## src/rtl/eater_cpu.sv

```systemverilog
// SAP-1 style 8-bit microcoded CPU: 16-byte RAM, A/B registers, add/sub ALU, carry/zero flags, output register.
// Optional macro EATER_CPU_DEMO_PROGRAM_EN preloads the demo program into RAM; otherwise RAM starts all zero.
module eater_cpu (
    input  logic        clk,
    input  logic        rst_n,
    output logic [7:0]  bus,
    output logic [3:0]  mem_address_data,
    output logic [7:0]  mem_data,
    output logic [7:0]  a_data,
    output logic [7:0]  b_data,
    output logic [7:0]  alu_data,
    output logic [7:0]  instruction_data,
    output logic [7:0]  display_data,
    output logic [3:0]  pc_data,
    output logic [15:0] ctrl_state,
    output logic        ovf,
    output logic        zf
);

    localparam int B_HLT = 15;
    localparam int B_MI  = 14;
    localparam int B_RI  = 13;
    localparam int B_RO  = 12;
    localparam int B_IO  = 11;
    localparam int B_II  = 10;
    localparam int B_AI  = 9;
    localparam int B_AO  = 8;
    localparam int B_EO  = 7;
    localparam int B_SU  = 6;
    localparam int B_BI  = 5;
    localparam int B_OI  = 4;
    localparam int B_CE  = 3;
    localparam int B_CO  = 2;
    localparam int B_J   = 1;
    localparam int B_FI  = 0;

    localparam logic [15:0] C_HLT = 16'h8000;
    localparam logic [15:0] C_MI  = 16'h4000;
    localparam logic [15:0] C_RI  = 16'h2000;
    localparam logic [15:0] C_RO  = 16'h1000;
    localparam logic [15:0] C_IO  = 16'h0800;
    localparam logic [15:0] C_II  = 16'h0400;
    localparam logic [15:0] C_AI  = 16'h0200;
    localparam logic [15:0] C_AO  = 16'h0100;
    localparam logic [15:0] C_EO  = 16'h0080;
    localparam logic [15:0] C_SU  = 16'h0040;
    localparam logic [15:0] C_BI  = 16'h0020;
    localparam logic [15:0] C_OI  = 16'h0010;
    localparam logic [15:0] C_CE  = 16'h0008;
    localparam logic [15:0] C_CO  = 16'h0004;
    localparam logic [15:0] C_J   = 16'h0002;
    localparam logic [15:0] C_FI  = 16'h0001;

    localparam logic [3:0] OP_LDA = 4'h1;
    localparam logic [3:0] OP_ADD = 4'h2;
    localparam logic [3:0] OP_SUB = 4'h3;
    localparam logic [3:0] OP_STA = 4'h4;
    localparam logic [3:0] OP_LDI = 4'h5;
    localparam logic [3:0] OP_JMP = 4'h6;
    localparam logic [3:0] OP_JC  = 4'h7;
    localparam logic [3:0] OP_JZ  = 4'h8;
    localparam logic [3:0] OP_OUT = 4'hE;
    localparam logic [3:0] OP_HLT = 4'hF;

`ifdef EATER_CPU_DEMO_PROGRAM_EN
    logic [7:0] ram [16] = '{8'h1E, 8'h2F, 8'hE0, 8'hF0,
                             8'h00, 8'h00, 8'h00, 8'h00,
                             8'h00, 8'h00, 8'h00, 8'h00,
                             8'h00, 8'h00, 8'h1C, 8'h0E};
`else
    logic [7:0] ram [16] = '{default: 8'h00};
`endif

    logic [3:0]  pc_r;
    logic [3:0]  mar_r;
    logic [7:0]  a_r;
    logic [7:0]  b_r;
    logic [7:0]  ir_r;
    logic [7:0]  out_r;
    logic        carry_r;
    logic        zero_r;
    logic [2:0]  step_r;

    logic [15:0] ctrl_s;
    logic [7:0]  bus_s;
    logic [8:0]  alu_sum_s;
    logic [7:0]  mem_rd_s;
    logic        halt_s;

    assign mem_rd_s = ram[mar_r];
    assign halt_s   = ctrl_s[B_HLT];

    // Microcode decode: fetch on T0/T1, opcode-specific steps on T2..T4.
    always_comb begin
        ctrl_s = 16'h0000;
        case (step_r)
            3'd0: ctrl_s = C_CO | C_MI;
            3'd1: ctrl_s = C_RO | C_II | C_CE;
            3'd2: begin
                case (ir_r[7:4])
                    OP_LDA, OP_ADD, OP_SUB, OP_STA: ctrl_s = C_IO | C_MI;
                    OP_LDI: ctrl_s = C_IO | C_AI;
                    OP_JMP: ctrl_s = C_IO | C_J;
                    OP_JC:  ctrl_s = carry_r ? (C_IO | C_J) : 16'h0000;
                    OP_JZ:  ctrl_s = zero_r  ? (C_IO | C_J) : 16'h0000;
                    OP_OUT: ctrl_s = C_AO | C_OI;
                    OP_HLT: ctrl_s = C_HLT;
                    default: ctrl_s = 16'h0000;
                endcase
            end
            3'd3: begin
                case (ir_r[7:4])
                    OP_LDA:         ctrl_s = C_RO | C_AI;
                    OP_ADD, OP_SUB: ctrl_s = C_RO | C_BI;
                    OP_STA:         ctrl_s = C_AO | C_RI;
                    default:        ctrl_s = 16'h0000;
                endcase
            end
            3'd4: begin
                case (ir_r[7:4])
                    OP_ADD:  ctrl_s = C_EO | C_AI | C_FI;
                    OP_SUB:  ctrl_s = C_EO | C_AI | C_SU | C_FI;
                    default: ctrl_s = 16'h0000;
                endcase
            end
            default: ctrl_s = 16'h0000;
        endcase
    end

    // Subtraction is A + ~B + 1, so carry=1 means "no borrow".
    always_comb begin
        if (ctrl_s[B_SU]) begin
            alu_sum_s = {1'b0, a_r} + {1'b0, ~b_r} + 9'd1;
        end else begin
            alu_sum_s = {1'b0, a_r} + {1'b0, b_r};
        end
    end

    // Bus multiplexer with fixed source priority in case microcode ever drives two.
    always_comb begin
        if (ctrl_s[B_CO]) begin
            bus_s = {4'h0, pc_r};
        end else if (ctrl_s[B_RO]) begin
            bus_s = mem_rd_s;
        end else if (ctrl_s[B_IO]) begin
            bus_s = {4'h0, ir_r[3:0]};
        end else if (ctrl_s[B_AO]) begin
            bus_s = a_r;
        end else if (ctrl_s[B_EO]) begin
            bus_s = alu_sum_s[7:0];
        end else begin
            bus_s = 8'h00;
        end
    end

    // Register file, flags, PC and microstep; everything freezes while HLT is asserted.
    always_ff @(posedge clk) begin
        if (!rst_n) begin
            pc_r    <= 4'h0;
            mar_r   <= 4'h0;
            a_r     <= 8'h00;
            b_r     <= 8'h00;
            ir_r    <= 8'h00;
            out_r   <= 8'h00;
            carry_r <= 1'b0;
            zero_r  <= 1'b0;
            step_r  <= 3'd0;
        end else if (!halt_s) begin
            if (ctrl_s[B_MI]) mar_r <= bus_s[3:0];
            if (ctrl_s[B_II]) ir_r  <= bus_s;
            if (ctrl_s[B_AI]) a_r   <= bus_s;
            if (ctrl_s[B_BI]) b_r   <= bus_s;
            if (ctrl_s[B_OI]) out_r <= bus_s;
            if (ctrl_s[B_J]) begin
                pc_r <= bus_s[3:0];
            end else if (ctrl_s[B_CE]) begin
                pc_r <= pc_r + 4'd1;
            end
            if (ctrl_s[B_FI]) begin
                carry_r <= alu_sum_s[8];
                zero_r  <= (alu_sum_s[7:0] == 8'h00);
            end
            step_r <= (step_r == 3'd4) ? 3'd0 : step_r + 3'd1;
        end
    end

    // RAM write port; contents survive reset.
    always_ff @(posedge clk) begin
        if (rst_n && !halt_s && ctrl_s[B_RI]) begin
            ram[mar_r] <= bus_s;
        end
    end

    assign bus              = bus_s;
    assign mem_address_data = mar_r;
    assign mem_data         = mem_rd_s;
    assign a_data           = a_r;
    assign b_data           = b_r;
    assign alu_data         = alu_sum_s[7:0];
    assign instruction_data = ir_r;
    assign display_data     = out_r;
    assign pc_data          = pc_r;
    assign ctrl_state       = ctrl_s;
    assign ovf              = carry_r;
    assign zf               = zero_r;

endmodule

```

## config.mk

```make
export PLATFORM = ihp-sg13g2
export DESIGN_NAME = eater_cpu
export DESIGN_NICKNAME = d
export VERILOG_FILES = /design/src/rtl/eater_cpu.sv
export SDC_FILE = /design/constraint.sdc
export NUM_CORES = 1
export LEC_CHECK = 0
export CORE_ASPECT_RATIO = 0.9
export CORE_UTILIZATION = 45
export DETAILED_ROUTE_END_ITERATION = 12
export DONT_BUFFER_PORTS = 1
export MAX_ROUTING_LAYER = Metal4
export REMOVE_ABC_BUFFERS = 1
export SETUP_SLACK_MARGIN = 0.02
export SLEW_MARGIN = 20
export SYNTH_ARGS = -nofsm -noshare
export SYNTH_HDL_FRONTEND = slang
export SYNTH_SLANG_ARGS = --single-unit
```

## constraint.sdc

```tcl
create_clock -name clk -period 2.73 [get_ports clk]
set_clock_uncertainty 0.1 [all_clocks]
set_input_delay 0.546 -clock clk [delete_from_list [all_inputs] [get_ports clk]]
set_output_delay 0.546 -clock clk [all_outputs]
set_load 0.01 [all_outputs]
```

==> impl_metrics.tcl, run 1 <==
set metrics [dict create \
    status "complete, but fails checks" \
    violations "fanout limit" \
    wire_per_inst_um 28.8 \
    wl_mm 35.2 \
    ios 84 \
    taps 0 \
    hold_buffers 0 \
    track_usage 0.124 \
    grt_pass1_wl_mm 53.3 \
    ys_ff_latch 177 \
    htree_levels 5 \
    drt_iter0_markers 331 \
    min_period_over_period 0.966 \
    tritoncts "built" \
    wl_metal4_um 992 \
    p_seq_frac 0.545 \
    cts_root_buffer "buf_8" \
    cts_sinks 177 \
    numPortBuffers 0 \
    die_h_um 218 \
    setup_tns_ns 0 \
    final_cell_area_mm2 0.0199 \
    tightest_slew_ns 0.507 \
    drc 0 \
    synth_comb_area_leader "simple AND/OR/NAND/NOR gates" \
    p_int_mw 5.55 \
    dr_total_vias 7295 \
    areaGrowthSynthToFinish_pct 18.3 \
    dr_wl_metal3_mm 16.6 \
    num_rows 48 \
    drt_first_pass_iters 5 \
    cts.path.max_buffers 3 \
    synth_area_mm2 0.0168 \
    critPathRequiredTime_ns 2.08 \
    clkPwrFrac 0.392 \
    leakagePower_nw 1160 \
    synth_area_leaders "dfrbpq_1, mux4_1, o21ai_1" \
    initial_core_util 0.456 \
    rsz0062_at_grt "no" \
    n_antenna_cell 0 \
    vias_per_cell 5.97 \
    synth_top_cell_by_area "dfrbpq_1" \
    grt_pass1_vias 7511 \
    cp-end-kind "output port" \
    critPathKind "flip-flop to output port" \
    p_switching_mw 1.08 \
    p_sw_frac 0.163 \
    wirelength_metal2_mm 17.7 \
    hold_path_class "input pin to flip-flop" \
    yosys.area_share.simple 0.155 \
    synth_top_area_frac 0.517 \
    drv_cap 0 \
    hold_violations 0 \
    netlist_instances 952 \
    fillCellCount 2046 \
    die-area_mm2 0.0521 \
    antenna_left 0 \
    gp_congestion 0.590 \
    clk_latency_ns 0.37 \
    core_area_mm2 0.0368 \
    seq_area_frac_synth 0.517 \
    ir_worst_vdd_v 0.00404 \
    final_cells 1222 \
    overflow 0 \
    finalSetupViolCount 0 \
    fin_crit_ns 2.64 \
    ys.warnings.count 1 \
    die_w_um 239 \
    slew_headroom 0.798 \
    clkSlewWorstSetupHoldPaths_ns 0.03 \
    placed_area_mm2 0.0180 \
    powerDensity_mw_per_mm2 334 \
    arrival_ns 1.99 \
    drive_above_1_share 0.0745 \
    synth_compound_area_frac 0.135 \
    fin_ws_ns 0.0931 \
    preCtsSetupSlack_ns 0.183 \
    max_freq_mhz 379 \
    synth_mux_area_frac 0.107 \
    grt_max_degree 41 \
    dp_hpwl_mm 26.8 \
    place_inst 1142 \
    synth_cell_type_count 36 \
    syn_area_per_cell_um2 17.6 \
    drv_fanout 1 \
    synth_xor_area_frac 0.0182 \
    worst_hold_slack_ns 0.164 \
    crit_path_start_kind "flip-flop" \
    path_max_fanout 6 \
    finalMaxSlewViolations 0 \
    nets 1211 \
    cts_buffers 49 \
    comb_power_share 0.063 \
    antenna_found_initial 0 \
]
-- cell type report --
class                           count  area [µm²]  area share
Inverter                           30         169     0.00850
Multi-Input combinational cell    633        6990       0.352
Tie cell                          177        1280      0.0647
Clock inverter                     15        81.6     0.00411
Clock buffer                       49        1500      0.0758
Timing Repair Buffer              141        1140      0.0575
Sequential cell                   177        8680       0.437
-- final timing paths --
check / end / startpoint / slack (ns) / cells after the start
setup / recovery: bus[7] / b_data[2] / 0.09 / 9
hold reg to reg: ram[3][6] / ram[3][6] / 0.18 / 2
hold / removal: display_data[3] / rst_n / 0.16 / 1
setup reg to reg: ram[9][4] / a_data[1] / 0.37 / 12
-- state kept, by name (all words and copies together), names as in the netlist, named ones only --
signal and count:
b_data 8, ram 128, ovf 1, a_data 8
mem_address_data 4, zf 1, pc_data 4, instruction_data 8
display_data 8, step_r 3
-- through the flow --
stage / power [mW] / utilization
3_5_place_dp: 4.04 / 0.489
5_1_grt: 6.80 / 0.539
2_1_floorplan: 3.96 / -
3_3_place_gp: 4.04 / 0.489
4_1_cts: 6.65 / 0.536
6_report: 6.63 / 0.539
-- cells in the mapped netlist, drive strengths merged --
library cell / count
dfrbpq: 177
o21ai: 163
nand2: 160
buf: 111
a21oi: 48
nor2: 44
mux4: 40
and2: 30
inv: 30
nand3: 19
mux2: 15
nor3: 15
a22oi: 12
nor2b: 12
xnor2: 12
nand2b: 11
a221oi: 10
xor2: 9
nand4: 8
a21o: 6
nor4: 6
or2: 5
and3: 2
nand3b: 2
or4: 2
and4: 1
or3: 1
tiehi: 1
-- layer usage --
metal,part of all wire,track usage
Metal2,0.50,0.211
Metal3,0.47,0.152
Metal4,0.028,0.00194
Metal5,0,-
-- cell usage in the layout (no fill, tap or decap), types with 3 or more instances in the layout --
master,synthesis,final
buf_4,7,6
a221oi_1,10,10
nand3_1,19,19
inv_2,1,3
and2_1,30,30
nand2b_1,11,11
xnor2_1,12,12
buf_8,2,36
buf_16,0,16
nor2_1,43,43
buf_1,59,118
dfrbpq_2,0,5
nor2b_1,10,9
inv_1,29,42
a22oi_1,12,12
nand2_1,160,160
nor2b_2,2,3
a21oi_1,47,46
o21ai_1,163,163
nor3_1,13,13
a21o_1,6,6
dfrbpq_1,177,172
nand4_1,8,8
buf_2,43,14
xor2_1,9,9
nor4_1,6,5
mux4_1,40,40
mux2_1,15,15
or2_1,5,4
tiehi,1,177
-- worst max-delay path, cell delays in order, from the launching register on --
cell and delay, ns:
dfrbpq_1 0.24, buf_2 0.14, or2_1 0.14, nor2b_1 0.09, a221oi_1 0.19, or2_2 0.18, mux2_1 0.17, a221oi_1 0.26
nand2_1 0.11, buf_4 0.10
-- kinds of logic after synthesis --
kind of cell,Yosys count
AND/OR/NAND/NOR,318
AO/OA/AOI/OAI,239
flip-flops,177
buffers and inverters,141
multiplexers,55
XOR/XNOR,21
other,1
-- power groups by stage --
| stage | registers, mW | logic, mW | clock network, mW |
|---|---|---|---|
| after floorplan | 3.66 | 0.300 | 0 |
| after global placement | 3.64 | 0.397 | 0 |
| after detailed placement | 3.64 | 0.399 | 0 |
| after CTS | 3.61 | 0.404 | 2.63 |
| after global routing | 3.62 | 0.443 | 2.74 |
| final | 3.61 | 0.415 | 2.60 |
-- timing repair --
| action | 4_1_cts | 5_1_grt |
|---|---|---|
| resized for setup | 6 | 19 |
| cloned | 0 | 0 |
| setup endpoints to repair | 9 | 8 |
| setup buffers | 9 | 7 |
| endpoints found under the hold margin | 0 | 0 |
| pin swaps | 6 | 9 |
Power figures use the tool's default switching activity.
==> run 2: changes to the inputs <==
CTS_BUF_LIST = sg13g2_buf_4 sg13g2_buf_8   (was unset)
HOLD_SLACK_MARGIN = 0.06   (was unset)
==> run 2 against run 1 <==
  * Register-to-register slack got worse by 0.02 ns
  * The run still ends with fanout limit unresolved
  * Highest routed layer unchanged
  * Setup slack improved by 0.044 ns
  * Non-clock buffer count fell by 8
==> impl_metrics.tcl, run 2 (synthesis results as in run 1) <==
set metrics [dict create \
    status "complete, but fails checks" \
    violations "fanout limit" \
    slew_headroom 0.807 \
    fin_crit_ns 2.59 \
    drc 0 \
    core_area_mm2 0.0368 \
    drt_first_pass_iters 5 \
    powerDensity_mw_per_mm2 316 \
    drv_cap 0 \
    die_w_um 239 \
    critPathKind "flip-flop to output port" \
    critPathSlowestCell "a221oi_1" \
    dp_hpwl_mm 26.8 \
    cts_sinks 177 \
    regMostFlops "ram" \
    overflow 0 \
    arrival_ns 1.95 \
    gp_congestion 0.590 \
    areaGrowthSynthToFinish_pct 15.6 \
    rsz0062_at_grt "no" \
    grt_use_metal2 0.209 \
    hold_violations 0 \
    dr_total_vias 7304 \
    setup_tns_ns 0 \
    leakagePower_nw 1180 \
    cp_num_buf_inv 2 \
    critPathRequiredTime_ns 2.08 \
    final_common_cell "tiehi" \
    grt_max_degree 41 \
    nets 1203 \
    grt_pass1_wl_mm 53.1 \
    tritoncts "built" \
    cp-end-kind "output port" \
    die-area_mm2 0.0521 \
    num_rows 48 \
    antenna_found_initial 0 \
    largest_reg_flops 128 \
    drt_iter0_markers 352 \
    n_antenna_cell 0 \
    power_mw 6.13 \
    ios 84 \
    grtUsagemetal3 0.153 \
    numPortBuffers 0 \
    grt_pass1_vias 7499 \
    die_h_um 218 \
    cts_buffers 49 \
    crit_chain "buf_1 -> or2_1 -> nor2b_1 -> a221oi_1 -> or2_2 -> mux2_1 -> a221oi_1 -> nand2_1 -> buf_4" \
    hold_buffers 0 \
    track_usage 0.124 \
    clkSlewWorstSetupHoldPaths_ns 0.03 \
    metal4_usage 0.00194 \
    wl_mm 35.1 \
    path_max_fanout 7 \
    crit_path_start_kind "flip-flop" \
    max_freq_mhz 386 \
    grt_busiest_layer "Metal2" \
    drv_fanout 1 \
    antenna_left 0 \
    taps 0 \
    cpPeakStageDelay_ns 0.24 \
    initial_core_util 0.456 \
    finalSetupViolCount 0 \
    cts_root_buffer "buf_8" \
    ir_worst_vdd_v 0.00438 \
    clk_latency_ns 0.31 \
    final_cell_mix "tiehi, dfrbpq_1, o21ai_1" \
    vias_per_cell 6.02 \
    drive_above_1_share 0.0659 \
    cts.path.max_buffers 3 \
    min_period_over_period 0.950 \
    crit_family "simple AND/OR/NAND/NOR gates" \
    hold_path_class "flip-flop to flip-flop" \
    wire_per_inst_um 28.9 \
    tightest_slew_ns 0.484 \
    finalMaxSlewViolations 0 \
    critical_path.most_common_cell "a221oi_1" \
    htree_levels 5 \
]
==> run 2: cell count changes in the layout (fill, tap and decap cells not counted), sizes merged <==
cell	delta
buf	-8
==> run 2: metal layers <==
| metal | vias to the layer above | part of all wire | wire (µm) |
|---|---|---|---|
| Metal1 | 3775 | - | - |
| Metal2 | 3370 | 0.50 | 17400 |
| Metal3 | 159 | 0.47 | 16500 |
| Metal4 | 0 | 0.032 | 1120 |
| Metal5 | - | 0 | 0 |
==> run 2: where the power goes <==
part | internal [mW] | switching (mW) | total (mW)
Clock | 1.33 | 0.775 | 2.11
Sequential | 3.56 | 0.0507 | 3.61
Combinational | 0.226 | 0.184 | 0.411
Total | 5.12 | 1.01 | 6.13
==> run 2: area by class of cell <==
class / count / area (µm²)
fill: 2087 / 17400
multi-input combinational: 633 / 6990
clock inverter: 15 / 81.6
tie: 177 / 1280
inverter: 30 / 165
timing repair buffer: 133 / 1040
clock buffer: 49 / 1160
sequential: 177 / 8680
==> run 2: path summary, 6_finish.rpt <==
check,from,slack (ns),to,depth (start not counted)
min,ram[9][0],0.18,ram[9][0],2
max,b_data[2],0.14,bus[7],9
min reg2reg,ram[9][0],0.18,ram[9][0],2
max reg2reg,b_data[0],0.35,ram[11][4],10
==> run 2: stage by stage <==
| stage | cells | instance area (µm²) | hold slack [ns] | util | setup WS [ns] |
|---|---|---|---|---|---|
| 6_report | 1214 | 19400 | 0.182 | 0.527 | 0.137 |
| 5_1_grt | 1214 | 19400 | 0.199 | 0.527 | 0.0202 |
| 4_1_cts | 1212 | 19300 | 0.184 | 0.525 | 0.0201 |
| 3_5_place_dp | 1142 | 18000 | 0.177 | 0.489 | 0.183 |
| 3_3_place_gp | 1142 | 18000 | 0.171 | 0.489 | 0.204 |
| 2_1_floorplan | 1017 | 17100 | 0.162 | - | -0.402 |
==> run 2: worst reg2reg max path, stage delays in order, from the launching register on <==
cell and delay [ns]:
dfrbpq_1 0.25, nor2b_2 0.15, a221oi_1 0.24, o21ai_1 0.17, mux2_1 0.16, xnor2_1 0.22
a221oi_1 0.20, buf_2 0.13, buf_1 0.27, buf_1 0.25, o21ai_1 0.10
==> run 2: what timing repair did <==
action,CTS,global route
endpoints found under the setup margin,6,8
pin swaps,3,3
setup buffers,6,2
resized for setup,2,10
==> run 3: changes to the inputs <==
ABC_AREA = 1   (was unset)
CTS_BUF_LIST = sg13g2_buf_8   (was sg13g2_buf_4 sg13g2_buf_8)
==> run 3 against run 2 <==
  * The flow still finishes with violations (fanout limit)
  * Sequential power about the same
  * Combinational power increased by 59%
  * Synthesized area increased by 0.61%
  * Die area increased by 0.51%
  * Count of clock-buffer cells in the layout unchanged
  * Sequential share of layout area decreased by 0.28 points
  * Power increased by 4.3%
  * Critical path depth increased by 4
  * Flip-flop and latch count unchanged
  * Hold slack improved by 0.0099 ns
  * Clock power about the same
  * Critical path type unchanged
  * Largest power group unchanged
==> impl_metrics.tcl, run 3 <==
set metrics [dict create \
    status "complete, but fails checks" \
    violations "fanout limit" \
    drv_fanout 1 \
    final_cell_mix "tiehi, dfrbpq_1, a21oi_1" \
    initial_core_util 0.457 \
    antenna_found_initial 0 \
    rsz0062_at_grt "no" \
    grt_use_metal2 0.211 \
    leakagePower_nw 1170 \
    synth.most_common_cell "dfrbpq_1" \
    finalSetupViolCount 0 \
    gp_congestion 0.623 \
    ys.flop_type "dfrbpq_1" \
    num_rows 48 \
    final_common_cell "tiehi" \
    rr_startpoint "step_r[0]" \
    wire_per_inst_um 25.1 \
    ios 84 \
    power_mw 6.40 \
    die_w_um 239 \
    synth_common_cells "dfrbpq_1, a21oi_1, nand2_1, nor2_1, o21ai_1" \
    antenna_left 0 \
    largest_reg_flops 128 \
    grt_busiest_layer "Metal2" \
    metal4_usage 0.000253 \
    synth_area_leaders "dfrbpq_1, a21oi_1, nand2_1" \
    grt_pass1_vias 8218 \
    core_area_mm2 0.0369 \
    syn_area_per_cell_um2 15.0 \
    seq_area_frac_synth 0.514 \
    cts_buffers 49 \
    drc 0 \
    clkSlewWorstSetupHoldPaths_ns 0.03 \
    die-area_mm2 0.0523 \
    htree_levels 5 \
    cp-end-kind "output port" \
    critPathKind "flip-flop to output port" \
    clk_latency_ns 0.31 \
    regMostFlops "ram" \
    min_from "ram[10][7]" \
    n_antenna_cell 0 \
    grtUsagemetal3 0.158 \
    synth_cell_type_count 31 \
    taps 0 \
    critPathRequiredTime_ns 2.08 \
    crit_path_start_kind "flip-flop" \
    vias_per_cell 5.63 \
    hold_path_class "flip-flop to flip-flop" \
    finalMaxSlewViolations 0 \
    nets 1387 \
    grt_max_degree 40 \
    rrSetupSlack_ns 0.34 \
    drive_above_1_share 0.0916 \
    synth_area_mm2 0.0169 \
    dp_hpwl_mm 27.5 \
    final_cells 1398 \
    hold_violations 0 \
    tightest_slew_ns 0.450 \
    reg2reg_to "ram[6][4]" \
    drv_cap 0 \
    path_max_fanout 6 \
    netlist_instances 1129 \
    rr_worst_depth 16 \
    ys_ff_latch 177 \
    powerDensity_mw_per_mm2 328 \
    utilization 0.529 \
    arrival_ns 1.94 \
    tritoncts "built" \
    cts_root_buffer "buf_8" \
    ys.warnings.count 1 \
    areaGrowthSynthToFinish_pct 15.7 \
    grt_pass1_wl_mm 55.3 \
    synth_top_area_frac 0.514 \
    die_h_um 219 \
    max_freq_mhz 387 \
    wl_mm 35.0 \
    whs_endpoint "ram[10][7]" \
    ir_worst_vdd_v 0.00704 \
    numPortBuffers 0 \
    cts.path.max_buffers 3 \
    cts_sinks 177 \
    hold_depth 2 \
    track_usage 0.126 \
    drt_iter0_markers 298 \
    place_inst 1329 \
    min_period_over_period 0.946 \
    synth_top_cell_by_area "dfrbpq_1" \
    setup_tns_ns 0 \
    slew_headroom 0.820 \
    dr_total_vias 7864 \
    fin_crit_ns 2.58 \
    drt_first_pass_iters 4 \
    overflow 0 \
]
run 3: cell type report:
| type | instances | area (µm²) |
|---|---|---|
| tie | 177 | 1280 |
| inverter | 114 | 631 |
| clock inverter | 15 | 81.6 |
| clock buffer | 49 | 1160 |
| timing repair buffer | 117 | 929 |
| multi-input combinational | 749 | 6770 |
| fill | 2144 | 17400 |
| sequential | 177 | 8680 |
run 3: repair_timing:
item                       4_1_cts  5_1_grt
setup buffers                    0        5
cloned                           0        0
pin swaps                        2        5
hold buffers                     0        0
gates resized for setup          2       15
setup endpoints to repair        2        8
run 3: cell families (layout without fill, tap and decap cells):
group                     count (synthesis)  in the layout  share of synthesized area
buffers and inverters                   202            295                     0.0858
other                                     1            177                   0.000430
AOI/OAI and AO/OA                       285            285                      0.160
xor gates and xnor gates                 11             11                    0.00946
and+or+nand+nor                         439            439                      0.216
muxes                                    14             14                     0.0150
DFF                                     177            177                      0.514
run 3: worst max-delay path by stage:
stage / start / to / slack (ns) / cells after the start
floorplan: flip-flop / bus[3] / -0.86 / 10
global placement: flip-flop / bus[7] / 0.37 / 11
detailed placement: flip-flop / flip-flop / 0.34 / 15
CTS: flip-flop / bus[7] / 0.07 / 11
global route: flip-flop / bus[2] / 0.02 / 13
finish: step_r[0] / bus[4] / 0.15 / 13
run 3: routing by layer:
layer	vias to the layer above	share of wire	wire length, µm
Metal1	4166	-	-
Metal2	3586	0.50	17500
Metal3	112	0.48	16800
Metal4	0	0.021	750
Metal5	-	0	0
run 3: power breakdown:
| part | internal, mW | switching [mW] |
|---|---|---|
| Clock | 1.33 | 0.784 |
| Combinational | 0.185 | 0.469 |
| Sequential | 3.56 | 0.0634 |
| Total | 5.08 | 1.32 |
run 3: through the flow:
stage	hold WS, ns	area [µm²]	setup WS [ns]
final	0.192	19500	0.146
after global routing	0.218	19500	0.0206
after floorplan	0.169	17300	-0.859
after global placement	0.183	18200	0.374
after CTS	0.195	19400	0.0665
after detailed placement	0.186	18200	0.343
run 3: critical path: stages, from the launching register on:
cell and delay (ns):
dfrbpq_1 0.21, nor2_2 0.07, inv_2 0.05, nor2_2 0.07, nand3_1 0.15, nor2_2 0.17, buf_2 0.13, inv_2 0.06
nand3_1 0.05, o21ai_1 0.06, xnor2_1 0.20, a221oi_1 0.19, buf_2 0.14, inv_1 0.08
